$ cat src/rtl/serial_add_ctrl.sv
// Bit-serial adder: one full adder processes a+b+cin LSB first, one bit per clock.
// Optional SERIAL_ADD_SUB_EN adds a 'sub' port selecting a-b (as a + ~b + 1).
module serial_add_ctrl #(
    parameter int WIDTH = 8
) (
    input  logic             clk,
    input  logic             rst,
    input  logic             start,
    input  logic [WIDTH-1:0] a,
    input  logic [WIDTH-1:0] b,
    input  logic             cin,
`ifdef SERIAL_ADD_SUB_EN
    input  logic             sub,
`endif
    output logic             busy,
    output logic             done,
    output logic [WIDTH-1:0] sum,
    output logic             cout
);

    localparam int CW = $clog2(WIDTH);

    typedef enum logic [1:0] {
        IDLE,
        RUN,
        DONE
    } state_t;

    state_t           r_state;
    state_t           w_next;
    logic [WIDTH-1:0] r_a;
    logic [WIDTH-1:0] r_b;
    logic [WIDTH-1:0] r_res;
    logic [WIDTH-1:0] r_sum;
    logic             r_carry;
    logic             r_cout;
    logic [CW-1:0]    r_count;
    logic             w_s;
    logic             w_c;
    logic             w_last;
    logic             w_accept;
    logic [WIDTH-1:0] w_bLoad;
    logic             w_cLoad;

`ifdef SERIAL_ADD_SUB_EN
    // Subtraction reuses the adder: invert b and force the initial carry to 1.
    assign w_bLoad = sub ? ~b : b;
    assign w_cLoad = sub ? 1'b1 : cin;
`else
    assign w_bLoad = b;
    assign w_cLoad = cin;
`endif

    assign w_last   = (r_count == CW'(WIDTH - 1));
    assign w_accept = (r_state == IDLE) && start;

    FullAdder u_fa (
        .i_a     (r_a[0]),
        .i_b     (r_b[0]),
        .i_carry (r_carry),
        .o_sum   (w_s),
        .o_carry (w_c)
    );

    always_ff @(posedge clk) begin
        if (rst) begin
            r_state <= IDLE;
        end else begin
            r_state <= w_next;
        end
    end

    always_comb begin
        w_next = r_state;
        case (r_state)
            IDLE:    if (start) w_next = RUN;
            RUN:     if (w_last) w_next = DONE;
            DONE:    w_next = IDLE;
            default: w_next = IDLE;
        endcase
    end

    always_comb begin
        busy = 1'b0;
        done = 1'b0;
        case (r_state)
            RUN:     busy = 1'b1;
            DONE:    done = 1'b1;
            default: ;
        endcase
    end

    // Result bits enter from the MSB side so the last shift leaves them aligned.
    always_ff @(posedge clk) begin
        if (rst) begin
            r_a     <= '0;
            r_b     <= '0;
            r_res   <= '0;
            r_carry <= 1'b0;
            r_count <= '0;
            r_sum   <= '0;
            r_cout  <= 1'b0;
        end else if (w_accept) begin
            r_a     <= a;
            r_b     <= w_bLoad;
            r_carry <= w_cLoad;
            r_res   <= '0;
            r_count <= '0;
        end else if (r_state == RUN) begin
            r_a     <= r_a >> 1;
            r_b     <= r_b >> 1;
            r_carry <= w_c;
            r_res   <= {w_s, r_res[WIDTH-1:1]};
            r_count <= r_count + CW'(1);
            if (w_last) begin
                r_sum  <= {w_s, r_res[WIDTH-1:1]};
                r_cout <= w_c;
            end
        end
    end

    assign sum  = r_sum;
    assign cout = r_cout;

endmodule

// 1-bit full adder shared by the serial datapath.
module FullAdder (
    input  logic i_a,
    input  logic i_b,
    input  logic i_carry,
    output logic o_sum,
    output logic o_carry
);

    assign o_sum   = i_a ^ i_b ^ i_carry;
    assign o_carry = (i_a & i_b) | (i_a & i_carry) | (i_b & i_carry);

endmodule

$ cat config.mk
export PLATFORM = ihp-sg13g2
export DESIGN_NAME = serial_add_ctrl
export DESIGN_NICKNAME = d
export VERILOG_FILES = /design/src/rtl/serial_add_ctrl.sv
export SDC_FILE = /design/constraint.sdc
export NUM_CORES = 1
export LEC_CHECK = 0
export BUFFER_PORTS_ARGS = -buffer_cell sg13g2_buf_1
export CORE_ASPECT_RATIO = 0.7
export CORE_MARGIN = 20
export CORE_UTILIZATION = 57
export CTS_CLUSTER_DIAMETER = 100
export DETAILED_ROUTE_END_ITERATION = 10
export PLACE_DENSITY = 0.92
export SETUP_SLACK_MARGIN = 0.2
export SLEW_MARGIN = 20
export SYNTH_ARGS = -nofsm -noshare
export SYNTH_HDL_FRONTEND = slang
export SYNTH_HIERARCHICAL = 1
export SYNTH_SLANG_ARGS = --single-unit
$ cat constraint.sdc
create_clock -name clk -period 1.25 [get_ports clk]
set_clock_uncertainty 0.05 [all_clocks]
set_input_delay 0.0625 -clock clk [delete_from_list [all_inputs] [get_ports clk]]
set_output_delay 0.0625 -clock clk [all_outputs]
set_load 0.02 [all_outputs]
$ cat ihp-sg13g2_excerpts/config.mk
# Some lines of ihp-sg13g2/config.mk
# The design's config.mk overrides what is set with ?=.
export DONT_USE_CELLS += \
sg13g2_lgcp_1 \
sg13g2_sighold \
sg13g2_slgcp_1 \
sg13g2_dfrbp_2
export MIN_ROUTING_LAYER    ?= Metal2
export MAX_ROUTING_LAYER    ?= Metal5
$ cat ihp-sg13g2_excerpts/tech.lef
# Some lines of ihp-sg13g2/lef/sg13g2_tech.lef
LAYER Metal2
  TYPE ROUTING ;
  DIRECTION VERTICAL ;
  PITCH 0.48 ;
  WIDTH 0.20 ;
END Metal2
LAYER Metal3
  TYPE ROUTING ;
  DIRECTION HORIZONTAL ;
  PITCH 0.42 ;
  WIDTH 0.20 ;
END Metal3
LAYER Metal4
  TYPE ROUTING ;
  DIRECTION VERTICAL ;
  PITCH 0.48 ;
  WIDTH 0.20 ;
END Metal4
LAYER Metal5
  TYPE ROUTING ;
  DIRECTION HORIZONTAL ;
  PITCH 0.42 ;
  WIDTH 0.20 ;
END Metal5
# Some lines of ihp-sg13g2/lef/sg13g2_stdcell.lef
SITE CoreSite
  CLASS CORE ;
  SIZE 0.48 BY 3.78 ;
END CoreSite
$ cat ihp-sg13g2_excerpts/setRC.tcl
# Some lines of ihp-sg13g2/setRC.tcl
# Resistance in kohm and capacitance in pF, per um of wire. Final timing uses extracted values instead.
set_layer_rc -layer Metal2 -resistance 2.53519E-03 -capacitance 1.69121E-04
set_layer_rc -layer Metal3 -resistance 1.54329E-03 -capacitance 1.82832E-04
set_layer_rc -layer Metal4 -resistance 6.31424E-04 -capacitance 1.66454E-04
set_layer_rc -layer Metal5 -resistance 6.84051E-04 -capacitance 8.57431E-05
set_wire_rc -signal -resistance 2.07259E-03 -capacitance 1.73072E-04
set_wire_rc -clock -resistance 2.48603E-03 -capacitance 1.44812E-04
$ cat ihp-sg13g2_excerpts/cells.lib
/* Parts of the Liberty data used for synthesis and timing (excerpt, values as in the source). It
   holds, for a selection of cell families, the type with the most total area after synthesis of the
   first run. It also covers part of the worst setup path after synthesis of the first run. Some of
   that path's arcs have their delay table, in full. Everything else is left out. */
/* ihp-sg13g2/lib/sg13g2_stdcell_typ_1p20V_25C.lib */
library (sg13g2_stdcell_typ_1p20V_25C) {
  delay_model : table_lookup;
  capacitive_load_unit (1,pf);
  leakage_power_unit : "1pW";
  time_unit : "1ns";
  voltage_unit : "1V";
  nom_temperature : 25;
  nom_voltage : 1.2;
  operating_conditions (sg13g2_stdcell_typ_1p20V_25C) {
    process : 1;
    temperature : 25;
    voltage : 1.2;
  }
  lu_table_template (TIMING_DELAY_7x7ds1) {
    variable_1 : input_net_transition;
    variable_2 : total_output_net_capacitance;
  }
  cell (sg13g2_a221oi_1) {
    area : 14.5152;
    cell_leakage_power : 157.856;
    pin (Y) {
      direction : "output";
      function : "!((A1*A2)+(B1*B2)+C1)";
      max_capacitance : 0.3;
    }
    pin (A1) {
      direction : "input";
      capacitance : 0.00296655;
    }
    pin (A2) {
      direction : "input";
      capacitance : 0.00300247;
    }
    pin (B1) {
      direction : "input";
      capacitance : 0.00292453;
    }
    pin (B2) {
      direction : "input";
      capacitance : 0.00302059;
    }
    pin (C1) {
      direction : "input";
      capacitance : 0.0028559;
    }
  }
  cell (sg13g2_buf_8) {
    area : 23.5872;
    pin (X) {
      direction : "output";
      function : "A";
      max_capacitance : 2.4;
      timing () {
        related_pin : "A";
        timing_sense : positive_unate;
        timing_type : combinational;
        cell_rise (TIMING_DELAY_7x7ds1) {
          index_1 ("0.0186, 0.0966, 0.174, 0.3294, 0.6408, 1.263, 2.5074");
          index_2 ("0.001, 0.1872, 0.312, 0.5184, 0.864, 1.44, 2.4");
          values ( \
            "0.0558704, 0.128711, 0.172578, 0.244419, 0.365035, 0.565099, 0.898737", \
            "0.0936785, 0.167695, 0.211413, 0.283443, 0.403843, 0.604508, 0.938082", \
            "0.118276, 0.194256, 0.23788, 0.309986, 0.430223, 0.630608, 0.964049", \
            "0.153844, 0.234287, 0.277558, 0.348997, 0.468887, 0.668695, 1.00243", \
            "0.202884, 0.292883, 0.335451, 0.406911, 0.526009, 0.725633, 1.05896", \
            "0.269509, 0.377137, 0.419155, 0.489546, 0.608051, 0.806617, 1.13888", \
            "0.359444, 0.487487, 0.536873, 0.606497, 0.725066, 0.923544, 1.25452" \
          );
        }
      }
    }
    pin (A) {
      direction : "input";
      capacitance : 0.00856578;
    }
  }
  cell (sg13g2_dfrbpq_1) {
    area : 48.9888;
    cell_leakage_power : 510.516;
    pin (Q) {
      direction : "output";
      function : "IQ";
      max_capacitance : 0.3;
    }
    pin (CLK) {
      direction : "input";
      capacitance : 0.00276968;
    }
    pin (D) {
      direction : "input";
      capacitance : 0.00141962;
    }
    pin (RESET_B) {
      direction : "input";
      capacitance : 0.00508666;
    }
    ff (IQ,IQN) {
      clear : "RESET_B'";
      clocked_on : "CLK";
      next_state : "D";
    }
  }
  cell (sg13g2_mux2_1) {
    area : 18.144;
    cell_leakage_power : 246.339;
    pin (X) {
      direction : "output";
      function : "(!S*A0)+(S*A1)";
      max_capacitance : 0.3;
    }
    pin (A0) {
      direction : "input";
      capacitance : 0.00278055;
    }
    pin (A1) {
      direction : "input";
      capacitance : 0.00288461;
    }
    pin (S) {
      direction : "input";
      capacitance : 0.00505031;
    }
  }
  cell (sg13g2_nor3_2) {
    area : 16.3296;
    pin (Y) {
      direction : "output";
      function : "!(A+B+C)";
      max_capacitance : 0.6;
      timing () {
        related_pin : "B";
        timing_sense : negative_unate;
        timing_type : combinational;
        cell_rise (TIMING_DELAY_7x7ds1) {
          index_1 ("0.0186, 0.0966, 0.174, 0.3294, 0.6408, 1.263, 2.5074");
          index_2 ("0.001, 0.0468, 0.078, 0.1296, 0.216, 0.36, 0.6");
          values ( \
            "0.0646975, 0.269395, 0.406645, 0.633352, 1.01275, 1.64505, 2.69874", \
            "0.0892436, 0.298488, 0.43628, 0.663492, 1.04352, 1.67575, 2.72967", \
            "0.103805, 0.324675, 0.46273, 0.689967, 1.07028, 1.70316, 2.75697", \
            "0.121817, 0.374676, 0.516109, 0.744561, 1.12484, 1.75806, 2.81241", \
            "0.144463, 0.459076, 0.61494, 0.853322, 1.23753, 1.87139, 2.92623", \
            "0.178861, 0.584793, 0.771326, 1.04058, 1.44919, 2.09473, 3.1501", \
            "0.233236, 0.762208, 1.00207, 1.33103, 1.8054, 2.50736, 3.5984" \
          );
        }
      }
    }
    pin (A) {
      direction : "input";
      capacitance : 0.00575969;
    }
    pin (B) {
      direction : "input";
      capacitance : 0.0057518;
    }
    pin (C) {
      direction : "input";
      capacitance : 0.00557185;
    }
  }
  cell (sg13g2_o21ai_1) {
    area : 9.072;
    cell_leakage_power : 126.64;
    pin (Y) {
      direction : "output";
      function : "!((A1+A2)*B1)";
      max_capacitance : 0.3;
    }
    pin (A1) {
      direction : "input";
      capacitance : 0.00337155;
    }
    pin (A2) {
      direction : "input";
      capacitance : 0.0033406;
    }
    pin (B1) {
      direction : "input";
      capacitance : 0.00320963;
    }
  }
}
# [Cells and area after synthesis of the first run, for the excerpt's cell types]
[synth_cells_by_type] cell="dfrbpq_1" count=38 total_area_um2=1861.6
[synth_cells_by_type] cell="mux2_1" count=21 total_area_um2=381.0
[synth_cells_by_type] cell="a221oi_1" count=15 total_area_um2=217.7
[synth_cells_by_type] cell="o21ai_1" count=23 total_area_um2=208.7
[synth_cells_by_type] cell="buf_8" count=2 total_area_um2=47.2
[synth_cells_by_type] cell="nor3_2" count=1 total_area_um2=16.3
[synth_cells_by_type] cell="types not in the excerpt (21)" count=116 total_area_um2=972.4
[synth_cells_by_type] cell="all cells" count=216 total_area_um2=3704.9

# [Cell delays on the worst setup path before layout of the first run]
# OpenSTA, ideal clock, no wires.
[synth_launch] path_kind="reg-to-reg" launch_clk_at_ns=0.0000
[synth_path_arcs] cell="dfrbpq_1" pins="CLK -> Q" edge_in_out="rise -> rise" in_slew_ns=0.0000 output_load_pF=0.0246 cell_delay_ns=0.2157 out_arrival_ns=0.2157
[synth_path_arcs] cell="nand2b_2" pins="B -> Y" edge_in_out="rise -> fall" in_slew_ns=0.1079 output_load_pF=0.0084 cell_delay_ns=0.0706 out_arrival_ns=0.2863
[synth_path_arcs] cell="buf_8" pins="A -> X" edge_in_out="fall -> fall" in_slew_ns=0.0530 output_load_pF=0.0346 cell_delay_ns=0.0914 out_arrival_ns=0.3777
[synth_path_arcs] cell="nor3_2" pins="B -> Y" edge_in_out="fall -> rise" in_slew_ns=0.0295 output_load_pF=0.0087 cell_delay_ns=0.1027 out_arrival_ns=0.4804
[synth_path_arcs] cell="buf_8" pins="A -> X" edge_in_out="rise -> rise" in_slew_ns=0.0974 output_load_pF=0.0485 cell_delay_ns=0.1128 out_arrival_ns=0.5932
[synth_path_arcs] cell="mux2_1" pins="S -> X" edge_in_out="rise -> fall" in_slew_ns=0.0404 output_load_pF=0.0014 cell_delay_ns=0.1492 out_arrival_ns=0.7424
[synth_capture] arrival_ns=0.7424 required_time_ns=1.0782 path_slack_ns=0.3358

==> results of run 1 <==
## placed cells by master, fill, tap and decap left out, types with 2 or more instances in the layout
master / instances
mux2_1: 21
nor2_1: 18
buf_2: 2
xnor2_1: 3
nand2_1: 16
dfrbpq_1: 36
tiehi: 38
buf_8: 2
buf_4: 9
inv_1: 22
nor2b_1: 18
a21oi_1: 9
nand4_1: 2
dfrbpq_2: 2
a22oi_1: 2
buf_1: 53
or2_1: 4
nand3_1: 2
a221oi_1: 15
o21ai_1: 23
## cells by family (layout without fill, tap and decap cells)
| family | Yosys count | after routing | share of synthesized area |
|---|---|---|---|
| AO/OA/AOI/OAI | 49 | 49 | 0.143 |
| XOR/XNOR | 4 | 4 | 0.0157 |
| buffers and inverters | 37 | 90 | 0.0837 |
| flip-flops | 38 | 38 | 0.502 |
| multiplexers | 21 | 21 | 0.103 |
| other | 1 | 38 | 0.00196 |
| AND/OR/NAND/NOR | 66 | 66 | 0.150 |
## what timing repair did
action                     CTS  global route
resized for setup            6             4
pin swaps                    1             1
setup buffers                2             2
setup endpoints to repair   16            17
gates cloned                 0             0
## path summary, 6_finish.rpt
path / start / to / depth (start not counted)
hold / removal: b[7] / r_b[7] / 3
setup / recovery: r_state[1] / sum[3] / 4
hold reg to reg: r_res[3] / r_res[2] / 2
setup reg to reg: r_state[1] / sum[3] / 4
## per-layer routing
| metal | wire [um] | vias to the layer above |
|---|---|---|
| Metal5 | 0 | - |
| Metal4 | 182 | 0 |
| Metal3 | 2680 | 45 |
| Metal2 | 3570 | 730 |
| Metal1 | - | 908 |
## flip-flops by register name (all words and copies together) (netlist names)
signal / flops
r_a: 8
r_b: 8
sum: 8
r_res: 7
r_count: 3
r_state: 2
cout: 1
r_carry: 1
## layout make-up
cell class | count | share of cell area
Sequential cell | 38 | 0.425
Multi-Input combinational cell | 140 | 0.348
Timing Repair Buffer | 57 | 0.103
Tie cell | 38 | 0.0629
Clock buffer | 9 | 0.0298
Inverter | 22 | 0.0290
Clock inverter | 2 | 0.00248
## worst max-delay path, delay by kind of cell, from the launching register on
family	cells	cell delay, ns
buffers and inverters	1	0.15
DFF	1	0.21
and+or+nand+nor	2	0.34
muxes	1	0.17
## through the flow
stage | power (mW) | hold WS (ns) | setup slack (ns) | std cells
global route | 2.54 | 0.0118 | 0.171 | 306
detailed placement | 1.93 | 0.243 | 0.142 | 291
CTS | 2.46 | 0.00740 | 0.186 | 304
finish | 2.46 | 0.0171 | 0.212 | 306
floorplan | 1.88 | 0.161 | 0.336 | 253
global placement | 1.92 | 0.231 | 0.205 | 291
## where the power goes
| group | internal (mW) | switching, mW |
|---|---|---|
| logic | 0.0831 | 0.111 |
| registers | 1.70 | 0.0258 |
| clock network | 0.268 | 0.272 |
| total | 2.05 | 0.409 |
==> impl_results.md, run 1 <==
* Run status: complete, no violations
* Metal3 layer usage reported by global route at 0.0989
* H-tree levels at 3
* Cts hold-fix bufs at 0
* Share of the synthesized area in the top cell type at 0.502
* Kind of start point of the critical path: flip-flop
* Post-route ant nets at 0
* I/O pin cnt at 31
* Initial antenna violation count at 0
* CTS tree: built
* Multi-input logic area at 1530 um^2
* HP Class: input pin to flip-flop
* Clock latency on the worst-skew pair at 0.22 ns
* Initial Util at 0.601
* Avg WL per Cell at 21.0 um
* Seq/Total Area, Yosys at 0.502
* Worst slew pin tran at 0.223 ns
* Die Y at 107 um
* All-Layer GR Usage at 0.0629
* Max Cap Violations at 0
* Synth-to-layout area growth at 18.4%
* Crit-path slowest cell: dfrbpq_2
* Worst-path cell chain: nand2b_2 -> nor3_2 -> buf_2 -> mux2_1
* CTS Buffer Depth at 2
* Via count at 1683
* Number of diodes at 0
* Slew margin rel. at 0.911
* Fillers at 285
* Core area at 6170 um^2
* Worst-path maximum fanout at 6
* Well Taps at 0
* Cell Rows at 17
* Largest net degree at the start of global routing at 9
* CP Class: flip-flop to flip-flop
* DRT iter0 DRCs at 87
* Reg2Reg Setup Slack at 0.21 ns
* GRT Max-Usage Layer: Metal2
* DRC viols at 0
* Die area at 14700 um^2
* DR vias/cell at 5.50
* FF+latch count, synth at 38
* Final Core Density at 0.711
* Top cells by area, synth: dfrbpq_1, mux2_1, a221oi_1
* Synth Flop Type: dfrbpq_1
* Pre-Repair DR Iteration Count at 4
* Final wirelength at 6.43 mm
* Pwr Density at 562 nW/um^2
* Grt ovf at 0
* Max IR drop VDD at 3.58 mV
* Sum Neg Setup Slack at 0 ns
* Post-DP HPWL at 4.90 mm
* Final period utilization at 0.831
* Vias in the first global route at 1709
* Min cycle time layout at 1.04 ns
* Final setup viols at 0
* Netlist Area Pre-Place at 3710 um^2
* Metal2 Use GR at 0.161
* Layout Cell Area excl Fill at 4390 um^2
* Synth Instances at 216
* Avg Inst Size Synth at 17.2 um^2
* Worst path arrival time at 1.09 ns
* Max-fanout violation count at 0
* LEAKAGE at 134 nW
* Achievable Freq at 963 MHz
* Hold Vio Cnt, Final at 0
* Worst path required time at 1.30 ns
* Clock slew seen by the registers of the worst setup and hold paths at 0.04 ns
* Root cell of the clock tree: buf_4
* Commonest cells post-synth: dfrbpq_1, o21ai_1, mux2_1, inv_1
* Worst Setup End Kind: flip-flop
* Crit-path max cell delay at 0.21 ns
* Slew Limit Fails at 0
* RSZ-0062 raised after global routing: yes
* Num CTS Buffers at 9
* Leading cell type by number of instances after synthesis: dfrbpq_1
* Post-synth cell types at 27
* DP Area at 4170 um^2
* Die W at 136 um
* Synth warn at 4
* Seq. cell area at 1870 um^2
* # clock sinks at 38
* Area leader, netlist: dfrbpq_1
* Gpl congestion at 0.479
* Fin nets at 326
* Global-route wire length before repair at 9.99 mm
* Port Buffers at 30
* Metal4 Track Usage GR at 0
* Share of layout cells above drive strength 1 at 0.0621
Note: power is estimated with default switching activity, not from simulation.
==> inputs of run 2 (changes only) <==
==> constraint.sdc (replaced) <==
create_clock -name clk -period 1 [get_ports clk]
set_clock_uncertainty 0.05 [all_clocks]
set_input_delay 0.05 -clock clk [delete_from_list [all_inputs] [get_ports clk]]
set_output_delay 0.05 -clock clk [all_outputs]
set_load 0.02 [all_outputs]
==> run 2 against run 1 <==
Against the previous run: the flow now finishes with violations (setup timing); critical endpoint is now r_res[5]; cell count increased by 9.2%; first-iteration DRC count increased to 2.7 times the previous value; global-route usage increased by 1.2 points; worst setup slack got worse by 0.27 ns; routed wire length increased by 57%; sequential power increased by 25%; largest power group unchanged; largest cell class unchanged.
==> impl_results.md, run 2 (synthesized netlist as in run 1, its figures left out) <==
* Seq. cell area at 1870 um^2 (unchanged)
* LEAKAGE at 117 nW (-13%)
* Layout Cell Area excl Fill at 5150 um^2 (+18%)
* Final worst slack at -0.0622 ns (-0.274 ns)
* CTS tree: built
* Gpl congestion at 0.480 (+0.10%)
* Final setup viols at 11 (+11)
* Well Taps at 0 (unchanged)
* Dpl cells at 295 (+1.4%)
* Final wirelength at 10.1 mm (+57%)
* Crit-path max cell delay at 0.20 ns (about the same)
* Grt ovf at 0 (unchanged)
* Cell Rows at 17 (unchanged)
* Run status: complete, but fails checks
* Max IR drop VDD at 9.30 mV (+160%)
* Sw power at 0.601 mW (+47%)
* Hold Vio Cnt, Final at 0 (unchanged)
* Core area at 6170 um^2 (unchanged)
* Die Y at 107 um (unchanged)
* Achievable Freq at 941 MHz (-2.2%)
* Max-fanout violation count at 0 (unchanged)
* Initial Util at 0.601 (unchanged)
* Min cycle time layout at 1.06 ns (+0.0238 ns)
* Clock slew seen by the registers of the worst setup and hold paths at 0.04 ns (about the same)
* Pre-Repair DR Iteration Count at 5 (+1)
* FF-to-FF Start: r_state[1]
* DRC viols at 0 (unchanged)
* Worst slew pin tran at 0.223 ns (-0.000250 ns)
* Synth-to-layout area growth at 39.1%
* Final period utilization at 1.06 (+0.231)
* Reg2Reg Setup Slack at -0.06 ns (-0.27 ns)
* Die W at 136 um (unchanged)
* CP top delay family: buffers and inverters
* Max Cap Violations at 0 (unchanged)
* Combinational power share at 0.108 (+0.029)
* DR vias/cell at 6.29 (+14%)
* Vias in the first global route at 1914 (+12%)
* Num CTS Buffers at 9 (unchanged)
* Worst Setup End Kind: flip-flop
* HP Class: input pin to flip-flop
* Multi-input logic area at 1620 um^2 (+6.1%)
* Worst-path maximum fanout at 7 (+1)
* Slew Limit Fails at 0 (unchanged)
* All-Layer GR Usage at 0.0744 (+0.0115)
* Post-route ant nets at 0 (unchanged)
* Worst-path cell chain: buf_8 -> buf_16 -> nand2b_1 -> o21ai_1 -> buf_4 -> a21oi_2
* Pwr Density at 636 nW/um^2 (+13%)
* H-tree levels at 3 (unchanged)
* Clock latency on the worst-skew pair at 0.22 ns (about the same)
* Root cell of the clock tree: buf_4
* Crit-path slowest cell: dfrbpq_2
* Sw Ratio at 0.183 (+0.0172)
* Seq pwr share at 0.659 (-0.042)
* Initial antenna violation count at 0 (unchanged)
* Worst hold endpoint: r_b[0]
* CP Class: flip-flop to flip-flop
* Leading cell type in the layout, fill and taps excluded: buf_1
* RSZ-0062 raised after global routing: yes
* I/O pin cnt at 31 (unchanged)
* Via count at 2101 (+25%)
* Post-DP HPWL at 5.11 mm (+4.3%)
* Most frequent cells in the layout: buf_1, tiehi, dfrbpq_1
* Largest net degree at the start of global routing at 9 (unchanged)
* Crit. path cell count at 6 (+2)
* Hold Slack at 0.0642 ns (+0.0471 ns)
* CTS Buffer Depth at 2 (unchanged)
* Total power at 3.28 mW (+33%)
* Die area at 14700 um^2 (unchanged)
* # clock sinks at 38 (unchanged)
* Final Core Density at 0.835 (+0.124)
* Fin nets at 349 (+7.1%)
* Avg WL per Cell at 30.2 um (+44%)
* Hold path start: b[0]
* Worst path arrival time at 1.12 ns (+0.03 ns)
* Number of diodes at 0 (unchanged)
* Buf+Inv Stages, Crit Path at 3 (+2)
* Sum Neg Setup Slack at -0.425 ns (-0.425 ns)
* Hold path cells at 4 (+1)
* DP Area at 4240 um^2 (+1.7%)
* Failing checks: setup timing
* Fillers at 177 (-38%)
* Slew margin rel. at 0.911 (about the same)
* Port Buffers at 30 (unchanged)
* Setup WS pre-CTS at -0.00179 ns (-0.143 ns)
* Clock Power Share at 0.233 (+0.013)
* Global-route wire length before repair at 11.9 mm (+19%)
* Share of layout cells above drive strength 1 at 0.198 (+0.136)
* Worst path required time at 1.05 ns (-0.25 ns)
* DRT iter0 DRCs at 237 (+170%)
* Kind of start point of the critical path: flip-flop
* Finished Layout Cells at 334 (+9.2%)
* Worst Reg-to-Reg Cells at 6 (+2)
* Int Power at 2.68 mW (+30%)
* Worst r2r dst: r_res[5]
==> run 2: cell count changes in the layout (fill, tap and decap cells not counted), moves of 2 or more <==
cell / previous run / this run
nor2_2: 0 / 14
buf_2: 2 / 10
buf_4: 9 / 12
inv_8: 0 / 2
a21oi_2: 0 / 7
buf_8: 2 / 9
dlygate4sd3_1: 0 / 4
a21oi_1: 9 / 2
nor2_1: 18 / 4
buf_16: 0 / 7
==> run 2: final cells by class <==
class	instances	area share
flip-flops and latches	38	0.362
repair buffers	80	0.208
clock inverters	2	0.00211
clock buffers	14	0.0324
inverters	22	0.0282
tie cells	38	0.0535
multi-input cells	140	0.314
==> run 2: power by group through the flow <==
stage / combinational, mW / clock [mW] / sequential [mW]
after floorplan: 0.188 / 0 / 2.17
after global placement: 0.226 / 0 / 2.18
after detailed placement: 0.236 / 0 / 2.18
after CTS: 0.268 / 0.774 / 2.15
after global routing: 0.380 / 0.834 / 2.16
final: 0.353 / 0.763 / 2.16
==> run 2: worst max-delay path by stage <==
stage                     from          to  slack [ns]
floorplan           r_state[1]        cout        0.12
global route        r_state[0]  r_count[2]       -0.09
finish              r_state[1]    r_res[5]       -0.06
global placement    r_state[1]      r_a[2]        0.05
CTS                 r_state[1]      sum[5]        0.05
detailed placement  r_state[1]      r_a[4]      -0.002
==> run 2: worst min-delay path, cell delays in order <==
cell	delay (ns)
buf_1	0.06
nor2_2	0.04
mux2_1	0.09
a221oi_1	0.06
==> run 2: repair_timing <==
action                                  CTS  global route
setup buffers                             6            13
hold buffers                              3             1
endpoints found under the setup margin   38            39
hold endpoints to repair                  3             1
pin swaps                                11            23
cloned                                    0             0
gates resized for setup                  35            35
==> run 2: metal layers <==
metal | track usage | part of all wire | wire [um]
Metal5 | 0 | 0.0085 | 86
Metal2 | 0.200 | 0.50 | 5000
Metal4 | 0.000333 | 0.10 | 1030
Metal3 | 0.109 | 0.39 | 3950
==> inputs of run 3 (changes only) <==
--- a/config.mk
+++ b/config.mk
@@ -5,13 +5,13 @@
 export SDC_FILE = /design/constraint.sdc
 export NUM_CORES = 1
 export LEC_CHECK = 0
-export BUFFER_PORTS_ARGS = -buffer_cell sg13g2_buf_1
+export BUFFER_PORTS_ARGS = -buffer_cell sg13g2_buf_2
 export CORE_ASPECT_RATIO = 0.7
 export CORE_MARGIN = 20
-export CORE_UTILIZATION = 57
+export CORE_UTILIZATION = 61
 export CTS_CLUSTER_DIAMETER = 100
 export DETAILED_ROUTE_END_ITERATION = 10
-export PLACE_DENSITY = 0.92
+export PLACE_DENSITY = 0.95
 export SETUP_SLACK_MARGIN = 0.2
 export SLEW_MARGIN = 20
 export SYNTH_ARGS = -nofsm -noshare
==> constraint.sdc (replaced) <==
create_clock -name clk -period 1.4 [get_ports clk]
set_clock_uncertainty 0.05 [all_clocks]
set_input_delay 0.07 -clock clk [delete_from_list [all_inputs] [get_ports clk]]
set_output_delay 0.07 -clock clk [all_outputs]
set_load 0.02 [all_outputs]
==> run 3 against run 2 <==
Against the previous run: the run now ends clean; largest power group unchanged; fmax shrank 4.9%; cell count shrank 10%; first-iteration DRC count shrank 59%; largest cell class unchanged.
==> impl_results.md, run 3 (synthesized netlist as in run 1, its figures left out) <==
* All-Layer GR Usage at 0.0651 (-0.00933)
* Most frequent cells in the layout: dfrbpq_1, tiehi, buf_2
* Int Power at 1.83 mW (-32%)
* Final setup viols at 0 (-11)
* # clock sinks at 38 (unchanged)
* Root cell of the clock tree: buf_4
* Core area at 5600 um^2 (-9.2%)
* Die area at 14000 um^2 (-4.4%)
* Die W at 133 um (-2.4%)
* CP Class: flip-flop to flip-flop
* Metal2 Use GR at 0.171 (-0.0291)
* Initial antenna violation count at 0 (unchanged)
* CTS Buffer Depth at 2 (unchanged)
* Vias in the first global route at 1699 (-11%)
* Final worst slack at 0.283 ns (+0.345 ns)
* I/O pin cnt at 31 (unchanged)
* Clock latency on the worst-skew pair at 0.22 ns (about the same)
* Clock Power Share at 0.220 (-0.013)
* Metal4 routed WL at 163 um (-84%)
* DR vias/cell at 5.44 (-14%)
* CTS resizes at 0 (-100%)
* Number of diodes at 0 (unchanged)
* Global-route wire length before repair at 10.1 mm (-15%)
* DRT iter0 DRCs at 97 (-59%)
* Min cycle time layout at 1.12 ns (+0.0552 ns)
* Synth-to-layout area growth at 17.3%
* Hold Vio Cnt, Final at 0 (unchanged)
* Num CTS Buffers at 9 (unchanged)
* Well Taps at 0 (unchanged)
* Worst-path maximum fanout at 8 (+1)
* GRT Max-Usage Layer: Metal2
* Fillers at 242 (+37%)
* Via count at 1626 (-23%)
* Die Y at 105 um (-2.1%)
* Post-route ant nets at 0 (unchanged)
* DRC viols at 0 (unchanged)
* Avg WL per Cell at 20.8 um (-31%)
* Clock slew seen by the registers of the worst setup and hold paths at 0.04 ns (about the same)
* Worst slew pin tran at 0.217 ns (-0.00524 ns)
* Final period utilization at 0.798 (-0.264)
* Max Cap Violations at 0 (unchanged)
* Post-DP HPWL at 4.78 mm (-6.3%)
* Pre-Repair DR Iteration Count at 4 (-1)
* Slew Limit Fails at 0 (unchanged)
* Initial Util at 0.661 (+0.0607)
* Sum Neg Setup Slack at 0 ns (+0.425 ns)
* Combinational power share at 0.077 (-0.031)
* Final wirelength at 6.21 mm (-38%)
* Worst path required time at 1.45 ns (+0.40 ns)
* Gpl congestion at 0.483 (+0.58%)
* HP Class: input pin to flip-flop
* Seq pwr share at 0.703 (+0.044)
* Achievable Freq at 895 MHz (-4.9%)
* Cell Rows at 16 (-1)
* CTS tree: built
* Metal3 layer usage reported by global route at 0.0989 (-0.0101)
* Kind of start point of the critical path: flip-flop
* Layout Cell Area excl Fill at 4350 um^2 (-16%)
* Run status: complete, no violations
* RSZ-0062 raised after global routing: no
* Pwr Density at 504 nW/um^2 (-21%)
* DR WL Metal3 at 2.71 mm (-31%)
* Metal4 Track Usage GR at 0 (-0.000333)
* DP Area at 4200 um^2 (-0.90%)
* Hold Slack at 0.0179 ns (-0.0463 ns)
* Slew margin rel. at 0.913 (+0.00209)
* LEAKAGE at 101 nW (-14%)
* Sw Ratio at 0.164 (-0.0191)
* Setup WS pre-CTS at 0.300 ns (+0.302 ns)
* Max-fanout violation count at 0 (unchanged)
* H-tree levels at 3 (unchanged)
* Fin nets at 319 (-8.6%)
* Worst path arrival time at 1.17 ns (+0.05 ns)
* Grt ovf at 0 (unchanged)
* Cts hold-fix bufs at 0 (-3)
* Setup repair bufs after CTS at 0 (-6)
* Share of layout cells above drive strength 1 at 0.147 (-0.0504)
* WL Metal2 at 3.33 mm (-33%)
* Largest net degree at the start of global routing at 9 (unchanged)
* Port Buffers at 30 (unchanged)
* Max IR drop VDD at 3.61 mV (-61%)
* Sw power at 0.360 mW (-40%)
* Worst Setup End Kind: flip-flop
-- run 3: routing by layer --
layer / vias to the layer above / part of all wire
Metal5: - / 0
Metal4: 0 / 0.026
Metal3: 40 / 0.44
Metal2: 697 / 0.54
Metal1: 889 / -
-- run 3: metrics by stage --
step           instances  total power [mW]   util
2_1_floorplan        253              1.68      -
3_3_place_gp         288              1.72  0.750
3_5_place_dp         288              1.72  0.750
4_1_cts              299              2.19  0.776
5_1_grt              299              2.27  0.776
6_report             299              2.19  0.776
-- run 3: area by class of cell --
| type | count | area, um^2 | share of cell area |
|---|---|---|---|
| tie | 38 | 276 | 0.0634 |
| sequential | 38 | 1860 | 0.428 |
| clock buffer | 9 | 131 | 0.0301 |
| inverter | 22 | 123 | 0.0284 |
| multi-input combinational | 140 | 1530 | 0.351 |
| timing repair buffer | 50 | 419 | 0.0964 |
| clock inverter | 2 | 10.9 | 0.00250 |
-- run 3: power groups by stage --
stage	Combinational (mW)	Clock (mW)	Sequential, mW
after floorplan	0.130	0	1.55
after global placement	0.161	0	1.56
after detailed placement	0.165	0	1.56
after CTS	0.167	0.487	1.54
after global routing	0.190	0.534	1.54
final	0.169	0.482	1.54
-- run 3: final timing paths --
kind	depth (start not counted)	to	startpoint	slack (ns)
worst max-delay path	4	sum[6]	r_state[0]	0.28
worst min register to register	1	r_state[0]	r_state[1]	0.25
worst max register to register	4	sum[6]	r_state[0]	0.28
worst min-delay path	3	r_a[7]	a[7]	0.02
-- run 3: worst max-delay path, stage by stage, from the launching register on --
cell and delay, ns:
dfrbpq_1 0.26, nand2b_2 0.10, nor3_2 0.14, buf_1 0.24
mux2_1 0.21
